[config.mk]
export PLATFORM = ihp-sg13g2
export DESIGN_NAME = lifting_dwt_1d
export DESIGN_NICKNAME = d
export VERILOG_FILES = /design/src/rtl/lifting_dwt_1d.sv
export SDC_FILE = /design/constraint.sdc
export NUM_CORES = 1
export LEC_CHECK = 0
export BUFFER_PORTS_ARGS = -buffer_cell sg13g2_buf_4
export CAP_MARGIN = 20
export CORE_AREA = 20 20 166 241
export CTS_CLUSTER_SIZE = 5
export DETAILED_ROUTE_END_ITERATION = 8
export DIE_AREA = 0 0 186 261
export GPL_TIMING_DRIVEN = 0
export PLACE_DENSITY = 0.51
export SKIP_LAST_GASP = 1
export SYNTH_ARGS = -nofsm -noshare
export SYNTH_HDL_FRONTEND = slang
export SYNTH_SLANG_ARGS = --single-unit
[constraint.sdc]
create_clock -name clk -period 3.8 [get_ports clk]
set_input_delay 0.38 -clock clk [delete_from_list [all_inputs] [get_ports clk]]
set_output_delay 0.38 -clock clk [all_outputs]
set_load 0.02 [all_outputs]
[src/rtl/lifting_dwt_1d.sv]
`default_nettype none
// ============================================================================
//  Module      : lifting_dwt_1d
//  Description : One-level 1-D integer wavelet transform of a pixel line.
//                Haar (mode=0) or LeGall 5/3 (mode=1) lifting with symmetric
//                boundary extension, one input sample per cycle and one
//                registered output pair stage with valid/ready flow control.
//  Ports       : clk, rst                - clock, synchronous active-high reset
//                mode                    - transform select, latched at line start
//                in_valid/in_ready       - input handshake
//                in_data, in_last        - unsigned pixel, end-of-line marker
//                out_valid/out_ready     - output handshake
//                out_low, out_high       - s[k], d[k] (two's complement, DW+2 bits)
//                out_last                - final pair of the line
//                err                     - one-cycle pulse on odd-length line
//  Revision    : 1.0 - initial release
// ============================================================================
module lifting_dwt_1d #(
    parameter int DW = 8,
    parameter int CW = 7
) (
    input  logic          clk,
    input  logic          rst,
    input  logic          mode,
    input  logic          in_valid,
    output logic          in_ready,
    input  logic [DW-1:0] in_data,
    input  logic          in_last,
    output logic          out_valid,
    input  logic          out_ready,
    output logic [DW+1:0] out_low,
    output logic [DW+1:0] out_high,
    output logic          out_last,
    output logic          err
);

    localparam int W = DW + 2;
    localparam logic signed [W-1:0] C_TWO = W'(2);

    typedef enum logic [1:0] {
        ST_FIRST = 2'd0,
        ST_ODD   = 2'd1,
        ST_EVEN  = 2'd2
    } state_t;

    state_t                r_state;
    logic                  r_mode;
    logic [CW-1:0]         r_count;
    logic signed [W-1:0]   r_even;     // even[k] of the pair being built
    logic signed [W-1:0]   r_odd;      // odd[k], LeGall waits for even[k+1]
    logic signed [W-1:0]   r_dprev;    // d[k-1]
    logic                  r_have_d;   // r_dprev holds a valid d[k-1]
    logic                  r_valid;
    logic                  r_last;
    logic                  r_err;
    logic signed [W-1:0]   r_low;
    logic signed [W-1:0]   r_high;

    logic                  w_acc;
    logic                  w_odd_pos;
    logic                  w_pair;
    logic                  w_err;
    logic signed [W-1:0]   w_x;
    logic signed [W-1:0]   w_haar_d;
    logic signed [W-1:0]   w_haar_s;
    logic signed [W-1:0]   w_lg_next_even;
    logic signed [W-1:0]   w_lg_odd;
    logic signed [W-1:0]   w_lg_esum;
    logic signed [W-1:0]   w_lg_d;
    logic signed [W-1:0]   w_lg_dp;
    logic signed [W-1:0]   w_lg_dsum;
    logic signed [W-1:0]   w_lg_s;
    logic signed [W-1:0]   w_s;
    logic signed [W-1:0]   w_d;

    assign in_ready  = !r_valid || out_ready;
    assign w_acc     = in_valid && in_ready;
    assign w_x       = $signed({2'b00, in_data});
    // Position parity within the line; the counter is reset on every line
    // end, and its LSB stays correct across wrap because 2^CW is even.
    assign w_odd_pos = r_count[0];

    // Haar lifting on (even[k], odd[k]) when odd[k] arrives.
    assign w_haar_d = w_x - r_even;
    assign w_haar_s = r_even + (w_haar_d >>> 1);

    // LeGall lifting for pair k. In EVEN state the incoming sample is
    // even[k+1] and odd[k] is registered; on a last odd sample the incoming
    // sample is odd[K-1] and even[K] mirrors even[K-1].
    assign w_lg_next_even = (r_state == ST_ODD) ? r_even : w_x;
    assign w_lg_odd       = (r_state == ST_ODD) ? w_x : r_odd;
    assign w_lg_esum      = r_even + w_lg_next_even;
    assign w_lg_d         = w_lg_odd - (w_lg_esum >>> 1);
    assign w_lg_dp        = r_have_d ? r_dprev : w_lg_d;   // d[-1] = d[0]
    assign w_lg_dsum      = w_lg_dp + w_lg_d + C_TWO;
    assign w_lg_s         = r_even + (w_lg_dsum >>> 2);

    assign w_s = r_mode ? w_lg_s : w_haar_s;
    assign w_d = r_mode ? w_lg_d : w_haar_d;

    // A pair leaves on: any odd sample in Haar; in LeGall, a non-final even
    // sample (k>=1) or the final odd sample. A final even sample yields err.
    assign w_pair = (r_state == ST_ODD && (!r_mode || in_last)) ||
                    (r_state == ST_EVEN && r_mode && !in_last);
    assign w_err  = w_acc && in_last && !w_odd_pos;

    always_ff @(posedge clk) begin
        if (rst) begin
            r_state  <= ST_FIRST;
            r_mode   <= 1'b0;
            r_count  <= '0;
            r_even   <= '0;
            r_odd    <= '0;
            r_dprev  <= '0;
            r_have_d <= 1'b0;
            r_valid  <= 1'b0;
            r_last   <= 1'b0;
            r_err    <= 1'b0;
            r_low    <= '0;
            r_high   <= '0;
        end else begin
            r_err <= w_err;

            if (w_acc && w_pair) begin
                r_valid <= 1'b1;
                r_low   <= w_s;
                r_high  <= w_d;
                r_last  <= in_last;
            end else if (out_ready) begin
                r_valid <= 1'b0;
                r_last  <= 1'b0;
            end

            if (w_acc) begin
                if (in_last) begin
                    // Line complete or aborted: drop all line history.
                    r_state  <= ST_FIRST;
                    r_count  <= '0;
                    r_have_d <= 1'b0;
                end else begin
                    r_count <= r_count + 1'b1;
                    case (r_state)
                        ST_FIRST: begin
                            r_mode   <= mode;
                            r_even   <= w_x;
                            r_have_d <= 1'b0;
                            r_state  <= ST_ODD;
                        end
                        ST_ODD: begin
                            r_odd   <= w_x;
                            r_state <= ST_EVEN;
                        end
                        ST_EVEN: begin
                            r_even  <= w_x;
                            r_state <= ST_ODD;
                            if (r_mode) begin
                                r_dprev  <= w_lg_d;
                                r_have_d <= 1'b1;
                            end
                        end
                        default: r_state <= ST_FIRST;
                    endcase
                end
            end
        end
    end

    assign out_valid = r_valid;
    assign out_low   = r_low;
    assign out_high  = r_high;
    assign out_last  = r_last;
    assign err       = r_err;

endmodule
`default_nettype wire

[ihp-sg13g2_excerpts/config.mk]
# Excerpt of ihp-sg13g2/config.mk
# The design's config.mk overrides what is set with ?=.
export DONT_USE_CELLS += \
sg13g2_lgcp_1 \
sg13g2_sighold \
sg13g2_slgcp_1 \
sg13g2_dfrbp_2
export MIN_ROUTING_LAYER    ?= Metal2
export MAX_ROUTING_LAYER    ?= Metal5
[ihp-sg13g2_excerpts/tech.lef]
# Excerpt of ihp-sg13g2/lef/sg13g2_tech.lef
LAYER Metal1
  TYPE ROUTING ;
  DIRECTION HORIZONTAL ;
  PITCH 0.42 ;
  WIDTH 0.16 ;
END Metal1
LAYER Metal2
  TYPE ROUTING ;
  DIRECTION VERTICAL ;
  PITCH 0.48 ;
  WIDTH 0.20 ;
END Metal2
LAYER Metal3
  TYPE ROUTING ;
  DIRECTION HORIZONTAL ;
  PITCH 0.42 ;
  WIDTH 0.20 ;
END Metal3
LAYER Metal4
  TYPE ROUTING ;
  DIRECTION VERTICAL ;
  PITCH 0.48 ;
  WIDTH 0.20 ;
END Metal4
LAYER Metal5
  TYPE ROUTING ;
  DIRECTION HORIZONTAL ;
  PITCH 0.42 ;
  WIDTH 0.20 ;
END Metal5
# Excerpt of ihp-sg13g2/lef/sg13g2_stdcell.lef
SITE CoreSite
  CLASS CORE ;
  SIZE 0.48 BY 3.78 ;
END CoreSite
[ihp-sg13g2_excerpts/setRC.tcl]
# Excerpt of ihp-sg13g2/setRC.tcl
# kohm/um and pF/um, for estimates until the routed wires are extracted.
set_layer_rc -layer Metal2 -resistance 2.53519E-03 -capacitance 1.69121E-04
set_layer_rc -layer Metal3 -resistance 1.54329E-03 -capacitance 1.82832E-04
set_layer_rc -layer Metal4 -resistance 6.31424E-04 -capacitance 1.66454E-04
set_layer_rc -layer Metal5 -resistance 6.84051E-04 -capacitance 8.57431E-05
set_wire_rc -signal -resistance 2.07259E-03 -capacitance 1.73072E-04
set_wire_rc -clock -resistance 2.48603E-03 -capacitance 1.44812E-04
[ihp-sg13g2_excerpts/cells.lib]
/* An excerpt, not the whole library; the values are those that the flow read. Cells: for some kinds
   of gate, the type with the most instances after synthesis of the first run. Some cells of the
   worst setup path after layout of the first run are included. Delay tables are given for some arcs
   of that path, cut to the rows and columns near its slews and loads. Where several tables fit an
   arc's edges, the slowest sets its delay; tables that set no delay on this path are left out.
   Other cells, attributes and tables are omitted. */
/* ihp-sg13g2/lib/sg13g2_stdcell_typ_1p20V_25C.lib */
library (sg13g2_stdcell_typ_1p20V_25C) {
  delay_model : table_lookup;
  capacitive_load_unit (1,pf);
  leakage_power_unit : "1pW";
  time_unit : "1ns";
  voltage_unit : "1V";
  nom_temperature : 25;
  nom_voltage : 1.2;
  operating_conditions (sg13g2_stdcell_typ_1p20V_25C) {
    process : 1;
    temperature : 25;
    voltage : 1.2;
  }
  lu_table_template (TIMING_DELAY_7x7ds1) {
    variable_1 : input_net_transition;
    variable_2 : total_output_net_capacitance;
  }
  cell (sg13g2_a21oi_1) {
    area : 9.072;
    cell_leakage_power : 114.477;
    pin (Y) {
      direction : "output";
      function : "!((A1*A2)+B1)";
    }
    pin (A1) {
      direction : "input";
      capacitance : 0.00301392;
    }
    pin (A2) {
      direction : "input";
      capacitance : 0.00304949;
    }
    pin (B1) {
      direction : "input";
      capacitance : 0.00287829;
    }
  }
  cell (sg13g2_a21oi_2) {
    area : 14.5152;
    pin (Y) {
      direction : "output";
      function : "!((A1*A2)+B1)";
      timing () {
        related_pin : "A2";
        timing_sense : negative_unate;
        timing_type : combinational;
        cell_fall (TIMING_DELAY_7x7ds1) {
          index_1 ("0.0186, 0.0966, 0.174");
          index_2 ("0.001, 0.0468");
          values ( \
            "0.0407251, 0.137925", \
            "0.0687005, 0.175312", \
            "0.0866366, 0.20758" \
          );
        }
      }
    }
    pin (A1) {
      direction : "input";
      capacitance : 0.00581304;
    }
    pin (A2) {
      direction : "input";
      capacitance : 0.00608028;
    }
    pin (B1) {
      direction : "input";
      capacitance : 0.00564011;
    }
  }
  cell (sg13g2_mux2_1) {
    area : 18.144;
    pin (X) {
      direction : "output";
      function : "(!S*A0)+(S*A1)";
      timing () {
        related_pin : "S";
        timing_sense : negative_unate;
        timing_type : combinational;
        when : "(A0 * !A1)";
        cell_rise (TIMING_DELAY_7x7ds1) {
          index_1 ("0.0966, 0.174");
          index_2 ("0.001, 0.0234, 0.039");
          values ( \
            "0.148863, 0.218209, 0.261906", \
            "0.169573, 0.238893, 0.282511" \
          );
        }
      }
    }
    pin (A0) {
      direction : "input";
      capacitance : 0.00278055;
    }
    pin (A1) {
      direction : "input";
      capacitance : 0.00288461;
    }
    pin (S) {
      direction : "input";
      capacitance : 0.00505031;
    }
  }
  cell (sg13g2_nand2_1) {
    area : 7.2576;
    cell_leakage_power : 81.2456;
    pin (Y) {
      direction : "output";
      function : "!(A*B)";
    }
    pin (A) {
      direction : "input";
      capacitance : 0.00288593;
    }
    pin (B) {
      direction : "input";
      capacitance : 0.00297812;
    }
  }
  cell (sg13g2_nor2_1) {
    area : 7.2576;
    cell_leakage_power : 82.9235;
    pin (Y) {
      direction : "output";
      function : "!(A+B)";
      timing () {
        related_pin : "A";
        timing_sense : negative_unate;
        timing_type : combinational;
        cell_fall (TIMING_DELAY_7x7ds1) {
          index_1 ("0.0186, 0.0966, 0.174, 0.3294");
          index_2 ("0.001, 0.0234, 0.039");
          values ( \
            "0.025147, 0.0766595, 0.111257", \
            "0.0514367, 0.123247, 0.160424", \
            "0.0665129, 0.158645, 0.202051", \
            "0.0866908, 0.21205, 0.267323" \
          );
        }
      }
    }
    pin (A) {
      direction : "input";
      capacitance : 0.00304068;
    }
    pin (B) {
      direction : "input";
      capacitance : 0.00291906;
    }
  }
  cell (sg13g2_o21ai_1) {
    area : 9.072;
    cell_leakage_power : 126.64;
    pin (Y) {
      direction : "output";
      function : "!((A1+A2)*B1)";
      timing () {
        related_pin : "A2";
        timing_sense : negative_unate;
        timing_type : combinational;
        cell_fall (TIMING_DELAY_7x7ds1) {
          index_1 ("0.0186, 0.0966, 0.174");
          index_2 ("0.001, 0.0234");
          values ( \
            "0.0393224, 0.133673", \
            "0.0625656, 0.168741", \
            "0.0752713, 0.197652" \
          );
        }
      }
    }
    pin (A1) {
      direction : "input";
      capacitance : 0.00337155;
    }
    pin (A2) {
      direction : "input";
      capacitance : 0.0033406;
    }
    pin (B1) {
      direction : "input";
      capacitance : 0.00320963;
    }
  }
  cell (sg13g2_xor2_1) {
    area : 14.5152;
    pin (X) {
      direction : "output";
      function : "(A^B)";
      timing () {
        related_pin : "B";
        timing_sense : positive_unate;
        timing_type : combinational;
        when : "!A";
        cell_rise (TIMING_DELAY_7x7ds1) {
          index_1 ("0.0186, 0.0966");
          index_2 ("0.001, 0.0234");
          values ( \
            "0.0748588, 0.203347", \
            "0.106176, 0.236836" \
          );
        }
      }
    }
    pin (A) {
      direction : "input";
      capacitance : 0.00574527;
    }
    pin (B) {
      direction : "input";
      capacitance : 0.00513561;
    }
  }
}
Cells and area after synthesis of the first run, for the excerpt's cell types
{"lib_cell": "nand2_1", "count": 111, "total_area_um2": 805.6}
{"lib_cell": "nor2_1", "count": 99, "total_area_um2": 718.5}
{"lib_cell": "a21oi_1", "count": 89, "total_area_um2": 807.4}
{"lib_cell": "o21ai_1", "count": 67, "total_area_um2": 607.8}
{"lib_cell": "mux2_1", "count": 22, "total_area_um2": 399.2}
{"lib_cell": "xor2_1", "count": 12, "total_area_um2": 174.2}
{"lib_cell": "a21oi_2", "count": 4, "total_area_um2": 58.1}
{"lib_cell": "other types (32)", "count": 489, "total_area_um2": 7407.5}
{"lib_cell": "all cells", "count": 893, "total_area_um2": 10978.2}

Worst setup path after layout of the first run, arc by arc
Loads are pin plus wire capacitance. Wire resistance can move a delay away from a plain table lookup.
{"block": "layout_launch", "kind": "in2reg", "input_arrival_ns": 0.3800}
{"lib_cell": "buf_4", "arc": "A->X", "edge_in_out": "fall->fall", "input_wire_delay_ns": 0.0001, "input_slew_ns": 0.0002, "load_pF": 0.0150, "cell_delay_ns": 0.0632, "t_out_ns": 0.4433}
{"lib_cell": "buf_4", "arc": "A->X", "edge_in_out": "fall->fall", "input_wire_delay_ns": 0.0001, "input_slew_ns": 0.0253, "load_pF": 0.0140, "cell_delay_ns": 0.0746, "t_out_ns": 0.5181}
{"lib_cell": "buf_4", "arc": "A->X", "edge_in_out": "fall->fall", "input_wire_delay_ns": 0.0000, "input_slew_ns": 0.0254, "load_pF": 0.0398, "cell_delay_ns": 0.0924, "t_out_ns": 0.6106}
{"lib_cell": "nor2_2", "arc": "A->Y", "edge_in_out": "fall->rise", "input_wire_delay_ns": 0.0002, "input_slew_ns": 0.0438, "load_pF": 0.0373, "cell_delay_ns": 0.1566, "t_out_ns": 0.7674}
{"lib_cell": "o21ai_1", "arc": "A1->Y", "edge_in_out": "rise->fall", "input_wire_delay_ns": 0.0004, "input_slew_ns": 0.1673, "load_pF": 0.0193, "cell_delay_ns": 0.1824, "t_out_ns": 0.9502}
{"lib_cell": "o21ai_1", "arc": "A2->Y", "edge_in_out": "fall->rise", "input_wire_delay_ns": 0.0001, "input_slew_ns": 0.1414, "load_pF": 0.0050, "cell_delay_ns": 0.1309, "t_out_ns": 1.0812}
{"lib_cell": "nor2_1", "arc": "B->Y", "edge_in_out": "rise->fall", "input_wire_delay_ns": 0.0001, "input_slew_ns": 0.1008, "load_pF": 0.0047, "cell_delay_ns": 0.0565, "t_out_ns": 1.1378}
{"lib_cell": "o21ai_1", "arc": "A2->Y", "edge_in_out": "fall->rise", "input_wire_delay_ns": 0.0000, "input_slew_ns": 0.0364, "load_pF": 0.0042, "cell_delay_ns": 0.0876, "t_out_ns": 1.2255}
{"lib_cell": "buf_2", "arc": "A->X", "edge_in_out": "rise->rise", "input_wire_delay_ns": 0.0000, "input_slew_ns": 0.0814, "load_pF": 0.0168, "cell_delay_ns": 0.1105, "t_out_ns": 1.3360}
{"lib_cell": "xor2_1", "arc": "B->X", "edge_in_out": "rise->rise", "input_wire_delay_ns": 0.0004, "input_slew_ns": 0.0461, "load_pF": 0.0070, "cell_delay_ns": 0.1207, "t_out_ns": 1.4572}
{"lib_cell": "buf_2", "arc": "A->X", "edge_in_out": "rise->rise", "input_wire_delay_ns": 0.0001, "input_slew_ns": 0.0958, "load_pF": 0.0090, "cell_delay_ns": 0.1056, "t_out_ns": 1.5628}
{"lib_cell": "xnor2_1", "arc": "A->Y", "edge_in_out": "rise->rise", "input_wire_delay_ns": 0.0002, "input_slew_ns": 0.0327, "load_pF": 0.0180, "cell_delay_ns": 0.1604, "t_out_ns": 1.7233}
{"lib_cell": "(+2 left out)"}
{"lib_cell": "nor2_1", "arc": "A->Y", "edge_in_out": "rise->fall", "input_wire_delay_ns": 0.0000, "input_slew_ns": 0.1686, "load_pF": 0.0073, "cell_delay_ns": 0.0908, "t_out_ns": 2.2248}
{"lib_cell": "a221oi_1", "arc": "B1->Y", "edge_in_out": "fall->rise", "input_wire_delay_ns": 0.0001, "input_slew_ns": 0.0589, "load_pF": 0.0103, "cell_delay_ns": 0.1933, "t_out_ns": 2.4182}
{"lib_cell": "buf_2", "arc": "A->X", "edge_in_out": "rise->rise", "input_wire_delay_ns": 0.0002, "input_slew_ns": 0.1903, "load_pF": 0.0148, "cell_delay_ns": 0.1433, "t_out_ns": 2.5617}
{"lib_cell": "buf_2", "arc": "A->X", "edge_in_out": "rise->rise", "input_wire_delay_ns": 0.0002, "input_slew_ns": 0.0465, "load_pF": 0.0142, "cell_delay_ns": 0.0897, "t_out_ns": 2.6515}
{"lib_cell": "o21ai_1", "arc": "A2->Y", "edge_in_out": "rise->fall", "input_wire_delay_ns": 0.0001, "input_slew_ns": 0.0401, "load_pF": 0.0084, "cell_delay_ns": 0.0781, "t_out_ns": 2.7298}
{"lib_cell": "o21ai_1", "arc": "B1->Y", "edge_in_out": "fall->rise", "input_wire_delay_ns": 0.0001, "input_slew_ns": 0.0738, "load_pF": 0.0145, "cell_delay_ns": 0.0979, "t_out_ns": 2.8277}
{"lib_cell": "a21o_1", "arc": "A1->X", "edge_in_out": "rise->rise", "input_wire_delay_ns": 0.0002, "input_slew_ns": 0.1750, "load_pF": 0.0100, "cell_delay_ns": 0.1711, "t_out_ns": 2.9991}
{"lib_cell": "buf_8", "arc": "A->X", "edge_in_out": "rise->rise", "input_wire_delay_ns": 0.0001, "input_slew_ns": 0.0563, "load_pF": 0.0201, "cell_delay_ns": 0.0816, "t_out_ns": 3.0808}
{"lib_cell": "a221oi_1", "arc": "B2->Y", "edge_in_out": "rise->fall", "input_wire_delay_ns": 0.0003, "input_slew_ns": 0.0249, "load_pF": 0.0035, "cell_delay_ns": 0.0630, "t_out_ns": 3.1441}
{"lib_cell": "or4_2", "arc": "B->X", "edge_in_out": "fall->fall", "input_wire_delay_ns": 0.0000, "input_slew_ns": 0.0846, "load_pF": 0.0322, "cell_delay_ns": 0.3203, "t_out_ns": 3.4644}
{"lib_cell": "mux2_1", "arc": "S->X", "edge_in_out": "fall->rise", "input_wire_delay_ns": 0.0012, "input_slew_ns": 0.1030, "load_pF": 0.0076, "cell_delay_ns": 0.1709, "t_out_ns": 3.6365}
{"lib_cell": "a21oi_2", "arc": "A2->Y", "edge_in_out": "rise->fall", "input_wire_delay_ns": 0.0001, "input_slew_ns": 0.0476, "load_pF": 0.0031, "cell_delay_ns": 0.0558, "t_out_ns": 3.6924}
{"block": "layout_path_end", "t_arrival_ns": 3.6924, "t_required_ns": 3.8598, "slack_ns": 0.1673}

==> results.sh, run 1 <==
export IMPL_run_status="completed"
export IMPL_row_count=57
export IMPL_critical_path_startpoint_type="input pin"
export IMPL_fin_crit_ps=3630
export IMPL_nNetsFinal=1133
export IMPL_setup_total_negative_slack_ps=0
export IMPL_p_sw_frac=0.303
export IMPL_yosysTopAreaCellShare=0.250
export IMPL_final_antenna_net_count=0
export IMPL_post_dp_hpwl_um=24300
export IMPL_detail_route_wirelength_um=31100
export IMPL_synthesis_area_um2=11000
export IMPL_required_time_reported_for_the_critical_path_endpoint_ps=3860
export IMPL_postSynth_topFlopCell="dfrbpq_1"
export IMPL_final_layout_size_suffix_gt1_frac=0.127
export IMPL_fin_total_pwr_mw=1.82
export IMPL_chipHeight_um=261
export IMPL_finalMaxSlewViolations=0
export IMPL_post_layout_util=0.425
export IMPL_critical_path_top_cell_by_count="o21ai_1"
export IMPL_max_capacitance_violation_count=0
export IMPL_power_frac_seq=0.455
export IMPL_hold_path_class="flop to flop"
export IMPL_most_common_library_cell_in_the_layout_ignoring_fill_and_taps="buf_1"
export IMPL_final_seq_area_um2=2750
export IMPL_num_io_pins=38
export IMPL_post_synth_main_area_contributors="dfrbpq_1 25%, a21oi_1 7.4%, nand2_1 7.3%, nor2_1 6.5%, xnor2_1 5.8%"
export IMPL_cts_hold_buffers_added=0
export IMPL_pwr_density_cell_nw_per_um2=136
export IMPL_synth_distinct_cells=39
export IMPL_layout_filler_cells=2108
export IMPL_grt_max_degree=9
export IMPL_worstMarginPinSlew_ps=513
export IMPL_pins_over_their_fanout_limit=0
export IMPL_drc=0
export IMPL_share_comb_of_total_power=0.356
export IMPL_clock_path_buffers=2
export IMPL_clk_transition_reported_paths_ps=30
export IMPL_multiInputGateArea_um2=7380
export IMPL_drt_pass1_iterations=4
export IMPL_insertion_delay_ps=190
export IMPL_via_per_inst=6.34
export IMPL_slowest_stage="or4_2"
export IMPL_die_width_um=186
export IMPL_clock_tree_root_cell="buf_8"
export IMPL_antenna_cells=0
export IMPL_cts_buffer_count=9
export IMPL_worst_ep_arrival_time_ps=3690
export IMPL_p_leak_nw=1160
export IMPL_core_footprint_um2=31300
export IMPL_antenna_violations_before_repair=0
export IMPL_timing_clock_skew_ps=4.24
export IMPL_grt_first_pass_wirelength_um=46400
export IMPL_pre_cts_slack_ps=-587
export IMPL_cp_max_fo=8
export IMPL_cts_tree="built"
export IMPL_timing_slew_headroom=0.795
export IMPL_ir_drop_mv=3.83
export IMPL_setup_worst_path_class="input pin to flop"
export IMPL_ctsHtreeMaxLevel=3
export IMPL_clkSinkCount=56
export IMPL_drtIter0Drc=495
export IMPL_largest_incremental_delay_on_the_critical_path_ps=320
export IMPL_final_setup_violation_count=0
export IMPL_routed_wire_length_per_instance_um=27.8
export IMPL_synth_sequential_area_ratio=0.250
export IMPL_ys_seq_elements=56
export IMPL_final_min_period_over_clock_period=0.956
export IMPL_synthesis_instances=893
export IMPL_port_buffers=32
export IMPL_grt_setup_unrepaired="yes"
export IMPL_final_critical_path_setup_slack_ps=167
export IMPL_initial_utilization=0.350
export IMPL_clockPowerShare=0.189
export IMPL_place_gp_congestion=0.474
export IMPL_num_tap_cells=0
export IMPL_synth_top_area_cell="dfrbpq_1"
export IMPL_p_sw_mw=0.550
export IMPL_grt_overflow_total=0
export IMPL_ys_warn_count=1
export IMPL_final_hold_viol_count=0
export IMPL_first_global_vias=6514
export IMPL_p_int_mw=1.26
export IMPL_globalRouteTotalUtil=0.0849
export IMPL_fmax_mhz=275
export IMPL_mostFrequentLayoutCells="156 x buf_1, 108 x nand2_1, 96 x nor2_1"
export IMPL_design_die_area_um2=48500
export IMPL_setup_worst_path_end_class="flop"
export IMPL_via_count=7077
export IMPL_synth_avg_cell_area_um2=12.3
export IMPL_areaGrowthSynthToFinish_pct=21.3
[path summary, 6_finish.rpt]
path	start	endpoint	slack, ps	depth (start not counted)
worst max-delay path	in_data[1]	out_low[8]	170	26
worst min-delay path	r_count[0]	err	300	1
worst max register to register	r_state[1]	out_low[8]	170	25
worst min register to register	r_count[0]	err	300	1
[metal layers]
metal   routed length [µm]  GRT usage  vias to the layer above
Metal5                   0          0                        -
Metal4                1630    0.00226                        0
Metal3               11500      0.111                      253
Metal1                   -          -                     3557
Metal2               18000      0.239                     3267
[cells in the mapped netlist (14+ instances only)]
cell type	instances
inv_1	34
nand3_1	36
and2_1	19
xnor2_1	44
nor4_1	14
a221oi_1	31
buf_1	59
nor3_1	34
a21oi_1	89
nand2b_1	19
a22oi_1	19
nor2_1	99
mux2_1	22
dfrbpq_1	56
nand2_1	111
o21ai_1	67
a21o_1	21
[worst max-delay path: cells and delay by family]
family          cells  cell delay, ps
compound gates     10            1250
buf+inv             8             750
simple gates        4             630
mux                 2             390
xor+xnor            2             280
[stage by stage]
| step | std cells | hold WS [ps] | instance area [µm²] |
|---|---|---|---|
| after detailed placement | 1028 | 293 | 12200 |
| after CTS | 1063 | 304 | 12700 |
| final | 1117 | 300 | 13300 |
| after floorplan | 948 | 255 | 11400 |
| after global placement | 980 | 280 | 11800 |
| after global routing | 1117 | 318 | 13300 |
[layout make-up]
type / count / area share
inverter: 34 / 0.0139
multi-input combinational: 718 / 0.554
clock buffer: 9 / 0.0159
tie: 56 / 0.0305
sequential: 56 / 0.206
timing repair buffer: 165 / 0.121
buffer: 79 / 0.0579
[cells by family (layout without fill, tap and decap cells)]
| logic type | after synthesis | after routing | share of synthesized area |
|---|---|---|---|
| simple gates | 408 | 408 | 0.325 |
| compound gates | 232 | 232 | 0.220 |
| buf+inv | 118 | 287 | 0.0942 |
| xor+xnor | 56 | 56 | 0.0740 |
| flops | 56 | 56 | 0.250 |
| mux | 22 | 22 | 0.0364 |
| other cells | 1 | 56 | 0.000661 |
[what timing repair did]
item | 4_1_cts | 5_1_grt
gates resized for setup | 18 | 53
endpoints found under the setup margin | 6 | 5
hold endpoints to repair | 0 | 0
setup buffers | 26 | 59
pin swaps | 20 | 48
cloned | 0 | 0
[power by group through the flow]
stage	logic (mW)	clock network [mW]	registers [mW]
after floorplan	0.391	0	0.837
after global placement	0.536	0	0.833
after detailed placement	0.548	0	0.834
after CTS	0.583	0.354	0.824
after global routing	0.707	0.378	0.825
final	0.646	0.344	0.825
[sequential cells by signal, summed over array words and instances, names as in the netlist, 2 cells and up]
name      flops
r_state       2
r_even        8
r_dprev      10
out_high     10
r_odd        10
out_low      10
(Power assumes the default switching activity.)
==> run 2: changes to the inputs <==
Settings changed: PLACE_DENSITY 0.51 to 0.48.
==> run 2 against run 1 <==
Effect of this change:
- total power about the same
- register-to-register slack better by 40 ps
- global-route usage up 0.18 points
- sequential power about the same
- clock-buffer cell count unchanged
- highest routed layer unchanged
- critical path depth up 1
- clock power up 1%
- maximum frequency up 0.50%
- cell area about the same
- flip-flop and latch count unchanged
- sequential share of layout area about the same
- setup slack better by 18 ps
==> results.sh, run 2 (synthesis results as in run 1) <==
export IMPL_run_status="completed"
export IMPL_final_antenna_net_count=0
export IMPL_drc=0
export IMPL_metal4_wirelength_um=1660
export IMPL_critical_path_reg2reg_endpoint="out_low[8]"
export IMPL_ir_drop_mv=4.99
export IMPL_routed_wire_length_per_instance_um=28.4
export IMPL_ctsHtreeMaxLevel=3
export IMPL_place_gp_congestion=0.472
export IMPL_cp_startpoint="in_data[1]"
export IMPL_cp_max_fo=8
export IMPL_worst_r2r_startpoint="r_state[1]"
export IMPL_fmax_mhz=277
export IMPL_first_global_vias=6476
export IMPL_via_count=7146
export IMPL_hold_path_class="flop to flop"
export IMPL_critical_path_startpoint_type="input pin"
export IMPL_nNetsFinal=1131
export IMPL_cp_num_cells=27
export IMPL_fin_worst_hold_slack_ps=296
export IMPL_largest_incremental_delay_on_the_critical_path_ps=310
export IMPL_pre_cts_slack_ps=-593
export IMPL_worst_reg2reg_path_length_in_cells=28
export IMPL_die_width_um=186
export IMPL_setup_total_negative_slack_ps=0
export IMPL_final_critical_path_setup_slack_ps=186
export IMPL_max_capacitance_violation_count=0
export IMPL_final_layout_size_suffix_gt1_frac=0.122
export IMPL_grt_max_degree=9
export IMPL_clkSinkCount=56
export IMPL_num_tap_cells=0
export IMPL_setup_worst_path_class="input pin to flop"
export IMPL_postPlaceCellArea_um2=12200
export IMPL_finalMaxSlewViolations=0
export IMPL_drt_pass1_iterations=4
export IMPL_core_footprint_um2=31300
export IMPL_final_min_period_over_clock_period=0.951
export IMPL_worst_ep_arrival_time_ps=3680
export IMPL_metal3RoutedLength_um=11800
export IMPL_antenna_violations_before_repair=0
export IMPL_mostFrequentLayoutCells="151 x buf_1, 109 x nand2_1, 98 x nor2_1"
export IMPL_regToRegSetupSlack_ps=210
export IMPL_globalRouteTotalUtil=0.0866
export IMPL_insertion_delay_ps=190
export IMPL_areaGrowthSynthToFinish_pct=21.4
export IMPL_port_buffers=32
export IMPL_clk_transition_reported_paths_ps=40
export IMPL_post_dp_hpwl_um=25000
export IMPL_metal2Wirelength_um=18100
export IMPL_cts_buffer_count=9
export IMPL_timing_clock_skew_ps=7.31
export IMPL_final_cell_area_um2=13300
export IMPL_chipHeight_um=261
export IMPL_num_io_pins=38
export IMPL_detail_route_wirelength_um=31600
export IMPL_final_hold_viol_count=0
export IMPL_clock_path_buffers=2
export IMPL_p_leak_nw=1150
export IMPL_clock_tree_root_cell="buf_8"
export IMPL_worstMarginPinSlew_ps=498
export IMPL_final_setup_violation_count=0
export IMPL_slowest_stage="or4_2"
export IMPL_required_time_reported_for_the_critical_path_endpoint_ps=3860
export IMPL_most_common_library_cell_in_the_layout_ignoring_fill_and_taps="buf_1"
export IMPL_critPathCapture="out_low[8]"
export IMPL_critical_path_s_top_delay_family="compound AO/OA/AOI/OAI gates"
export IMPL_setup_worst_path_end_class="flop"
export IMPL_drtIter0Drc=504
export IMPL_row_count=57
export IMPL_fin_crit_ps=3610
export IMPL_antenna_cells=0
export IMPL_initial_utilization=0.350
export IMPL_timing_slew_headroom=0.801
export IMPL_design_die_area_um2=48500
export IMPL_cp_num_buf_inv=9
export IMPL_pins_over_their_fanout_limit=0
export IMPL_cts_tree="built"
export IMPL_grt_overflow_total=0
export IMPL_via_per_inst=6.41
export IMPL_pwr_density_cell_nw_per_um2=136
export IMPL_grt_first_pass_wirelength_um=47100
-- run 2: cell types whose count changed in the layout (fill, tap and decap cells not counted), moves of 2 or more --
cell     change
nor2_2       -2
or2_1        +2
buf_16       +2
a21oi_2      -2
nor2_1       +2
and4_1       -2
and4_2       +2
or2_2        -2
buf_4        -3
a21oi_1      +2
buf_2        +4
nor4_2       -2
nor4_1       +2
buf_1        -5
-- run 2: area by class of cell --
cell class	instances	area [µm²]
clock buffers	9	212
flip-flops and latches	56	2750
inverters	34	185
multi-input cells	718	7340
plain buffers	82	869
fillers	2155	18000
repair buffers	160	1570
tie cells	56	406
-- run 2: per-stage QoR --
stage	std cells	power, mW	utilization
after floorplan	948	1.23	-
after global placement	980	1.37	0.378
final	1115	1.82	0.425
after detailed placement	1028	1.38	0.389
after global routing	1115	1.92	0.425
after CTS	1059	1.77	0.403
-- run 2: where the power goes --
part           switching, mW  internal (mW)
Clock                  0.173          0.175
Sequential           0.00622          0.819
Combinational          0.372          0.270
-- run 2: metal layers --
metal / vias up / share of wire / track usage
Metal2: 3367 / 0.57 / 0.239
Metal5: - / 0 / 0
Metal3: 232 / 0.37 / 0.118
Metal4: 0 / 0.052 / 0.00217
Metal1: 3547 / - / -
-- run 2: repair_timing --
| action | in CTS | in global routing |
|---|---|---|
| resized for setup | 17 | 48 |
| hold endpoints to repair | 0 | 0 |
| setup buffers | 22 | 59 |
| setup endpoints to repair | 6 | 5 |
| hold buffers | 0 | 0 |
| pin swaps | 15 | 54 |
-- run 2: worst min-delay path by stage --
stage / startpoint / endpoint / cells past startpoint
after global routing: out_low[0] / out_low[0] / 2
final: r_odd[8] / r_odd[8] / 1
after detailed placement: r_count[0] / err / 1
after global placement: r_count[0] / err / 1
after CTS: r_odd[8] / r_odd[8] / 1
after floorplan: r_count[0] / err / 1
==> run 3: changes to the inputs <==
Settings changed: CORE_AREA 20 20 166 241 to 20 20 250 162, DIE_AREA 0 0 186 261 to 0 0 270 182.
==> run 3 against run 2 <==
Effect of this change:
- cell area increased by 0.86%
- critical path depth unchanged
- via count down 3.5%
- largest cell class unchanged
==> results.sh, run 3 (synthesis results as in run 1) <==
export IMPL_drtIter0Drc=418
export IMPL_routed_wire_length_per_instance_um=28.2
export IMPL_timing_slew_headroom=0.781
export IMPL_ctsHtreeMaxLevel=3
export IMPL_grt_max_degree=9
export IMPL_antenna_cells=0
export IMPL_antenna_violations_before_repair=0
export IMPL_cts_hold_buffers_added=0
export IMPL_setup_worst_path_end_class="flop"
export IMPL_nNetsFinal=1143
export IMPL_design_die_area_um2=49100
export IMPL_initial_utilization=0.352
export IMPL_ir_drop_mv=1.45
export IMPL_critical_path_startpoint_type="flop"
export IMPL_worst_ep_arrival_time_ps=3770
export IMPL_grt_overflow_total=0
export IMPL_chipHeight_um=182
export IMPL_clock_path_buffers=2
export IMPL_mostFrequentLayoutCells="168 x buf_1, 107 x nand2_1, 96 x nor2_1"
export IMPL_final_setup_violation_count=0
export IMPL_cp_num_buf_inv=9
export IMPL_drc=0
export IMPL_clock_tree_root_cell="buf_8"
export IMPL_worst_reg2reg_path_length_in_cells=27
export IMPL_num_io_pins=38
export IMPL_timing_clock_skew_ps=9.37
export IMPL_cts_buffer_count=9
export IMPL_pwr_density_cell_nw_per_um2=136
export IMPL_via_count=6894
export IMPL_pins_over_their_fanout_limit=0
export IMPL_max_capacitance_violation_count=0
export IMPL_final_layout_size_suffix_gt1_frac=0.126
export IMPL_die_width_um=270
export IMPL_final_hold_viol_count=0
export IMPL_critical_path_s_top_delay_family="compound AO/OA/AOI/OAI gates"
export IMPL_first_global_vias=6960
export IMPL_final_critical_path_setup_slack_ps=93.1
export IMPL_clkSinkCount=56
export IMPL_pre_cts_slack_ps=-563
export IMPL_fin_crit_ps=3710
export IMPL_cp_num_cells=27
export IMPL_worstMarginPinSlew_ps=548
export IMPL_cp_max_fo=8
export IMPL_postPlaceCellArea_um2=12200
export IMPL_largest_incremental_delay_on_the_critical_path_ps=310
export IMPL_clk_transition_reported_paths_ps=40
export IMPL_run_status="completed"
export IMPL_most_common_library_cell_in_the_layout_ignoring_fill_and_taps="buf_1"
export IMPL_detail_route_wirelength_um=31800
export IMPL_insertion_delay_ps=190
export IMPL_port_buffers=32
export IMPL_via_per_inst=6.12
export IMPL_areaGrowthSynthToFinish_pct=22.4
export IMPL_fmax_mhz=270
export IMPL_num_tap_cells=0
export IMPL_slowest_stage="or4_2"
export IMPL_required_time_reported_for_the_critical_path_endpoint_ps=3860
export IMPL_dpl_cell_count=1028
export IMPL_timing_hold_worst_path_depth=1
export IMPL_place_gp_congestion=0.481
export IMPL_final_cell_area_um2=13400
export IMPL_core_footprint_um2=31200
export IMPL_globalRouteTotalUtil=0.0833
export IMPL_grt_first_pass_wirelength_um=47100
export IMPL_hold_path_class="flop to flop"
export IMPL_fin_total_pwr_mw=1.83
export IMPL_post_dp_hpwl_um=24800
export IMPL_post_layout_nonfiller_instances=1127
export IMPL_p_leak_nw=1160
export IMPL_setup_worst_path_class="flop to flop"
export IMPL_finalMaxSlewViolations=0
export IMPL_fin_worst_hold_slack_ps=293
export IMPL_cts_tree="built"
export IMPL_final_min_period_over_clock_period=0.976
export IMPL_final_antenna_net_count=0
export IMPL_drt_pass1_iterations=5
export IMPL_row_count=36
## run 3: cell types whose count changed in the layout (fill, tap and decap cells not counted), moves of 4 or more
cell,delta
a21oi_2,+4
buf_2,-4
buf_1,+17
a21oi_1,-4
## run 3: final timing paths
path / startpoint / to / slack, ps
max: r_even[0] / out_low[8] / 90
min: r_count[0] / err / 290
max reg2reg: r_even[0] / out_low[8] / 90
min reg2reg: r_count[0] / err / 290
## run 3: area by class of cell
type | instances | area (µm²)
Sequential cell | 56 | 2750
Buffer | 79 | 818
Inverter | 34 | 185
Clock buffer | 9 | 212
Tie cell | 56 | 406
Timing Repair Buffer | 175 | 1680
Fill cell | 2056 | 17800
Multi-Input combinational cell | 718 | 7390
## run 3: layer usage
layer | vias up | track usage | routed length [µm]
Metal4 | 2 | 0.000352 | 481
Metal5 | - | 0 | 1
Metal1 | 3573 | - | -
Metal3 | 100 | 0.175 | 18100
Metal2 | 3219 | 0.155 | 13300
## run 3: where the power goes
part           internal, mW  switching, mW
clock network         0.175          0.177
registers             0.819        0.00636
logic                 0.271          0.383
total                  1.27          0.566
## run 3: repair_timing
| item | 4_1_cts | 5_1_grt |
|---|---|---|
| setup buffers | 36 | 60 |
| gates cloned | 0 | 0 |
| pin swaps | 22 | 66 |
| resized for setup | 17 | 59 |
| endpoints found under the setup margin | 6 | 6 |
## run 3: through the flow
stage | utilization | TNS, ps
floorplan | - | 0
global placement | 0.379 | -1910
detailed placement | 0.390 | -2520
CTS | 0.408 | 0
global route | 0.430 | -125
finish | 0.430 | 0
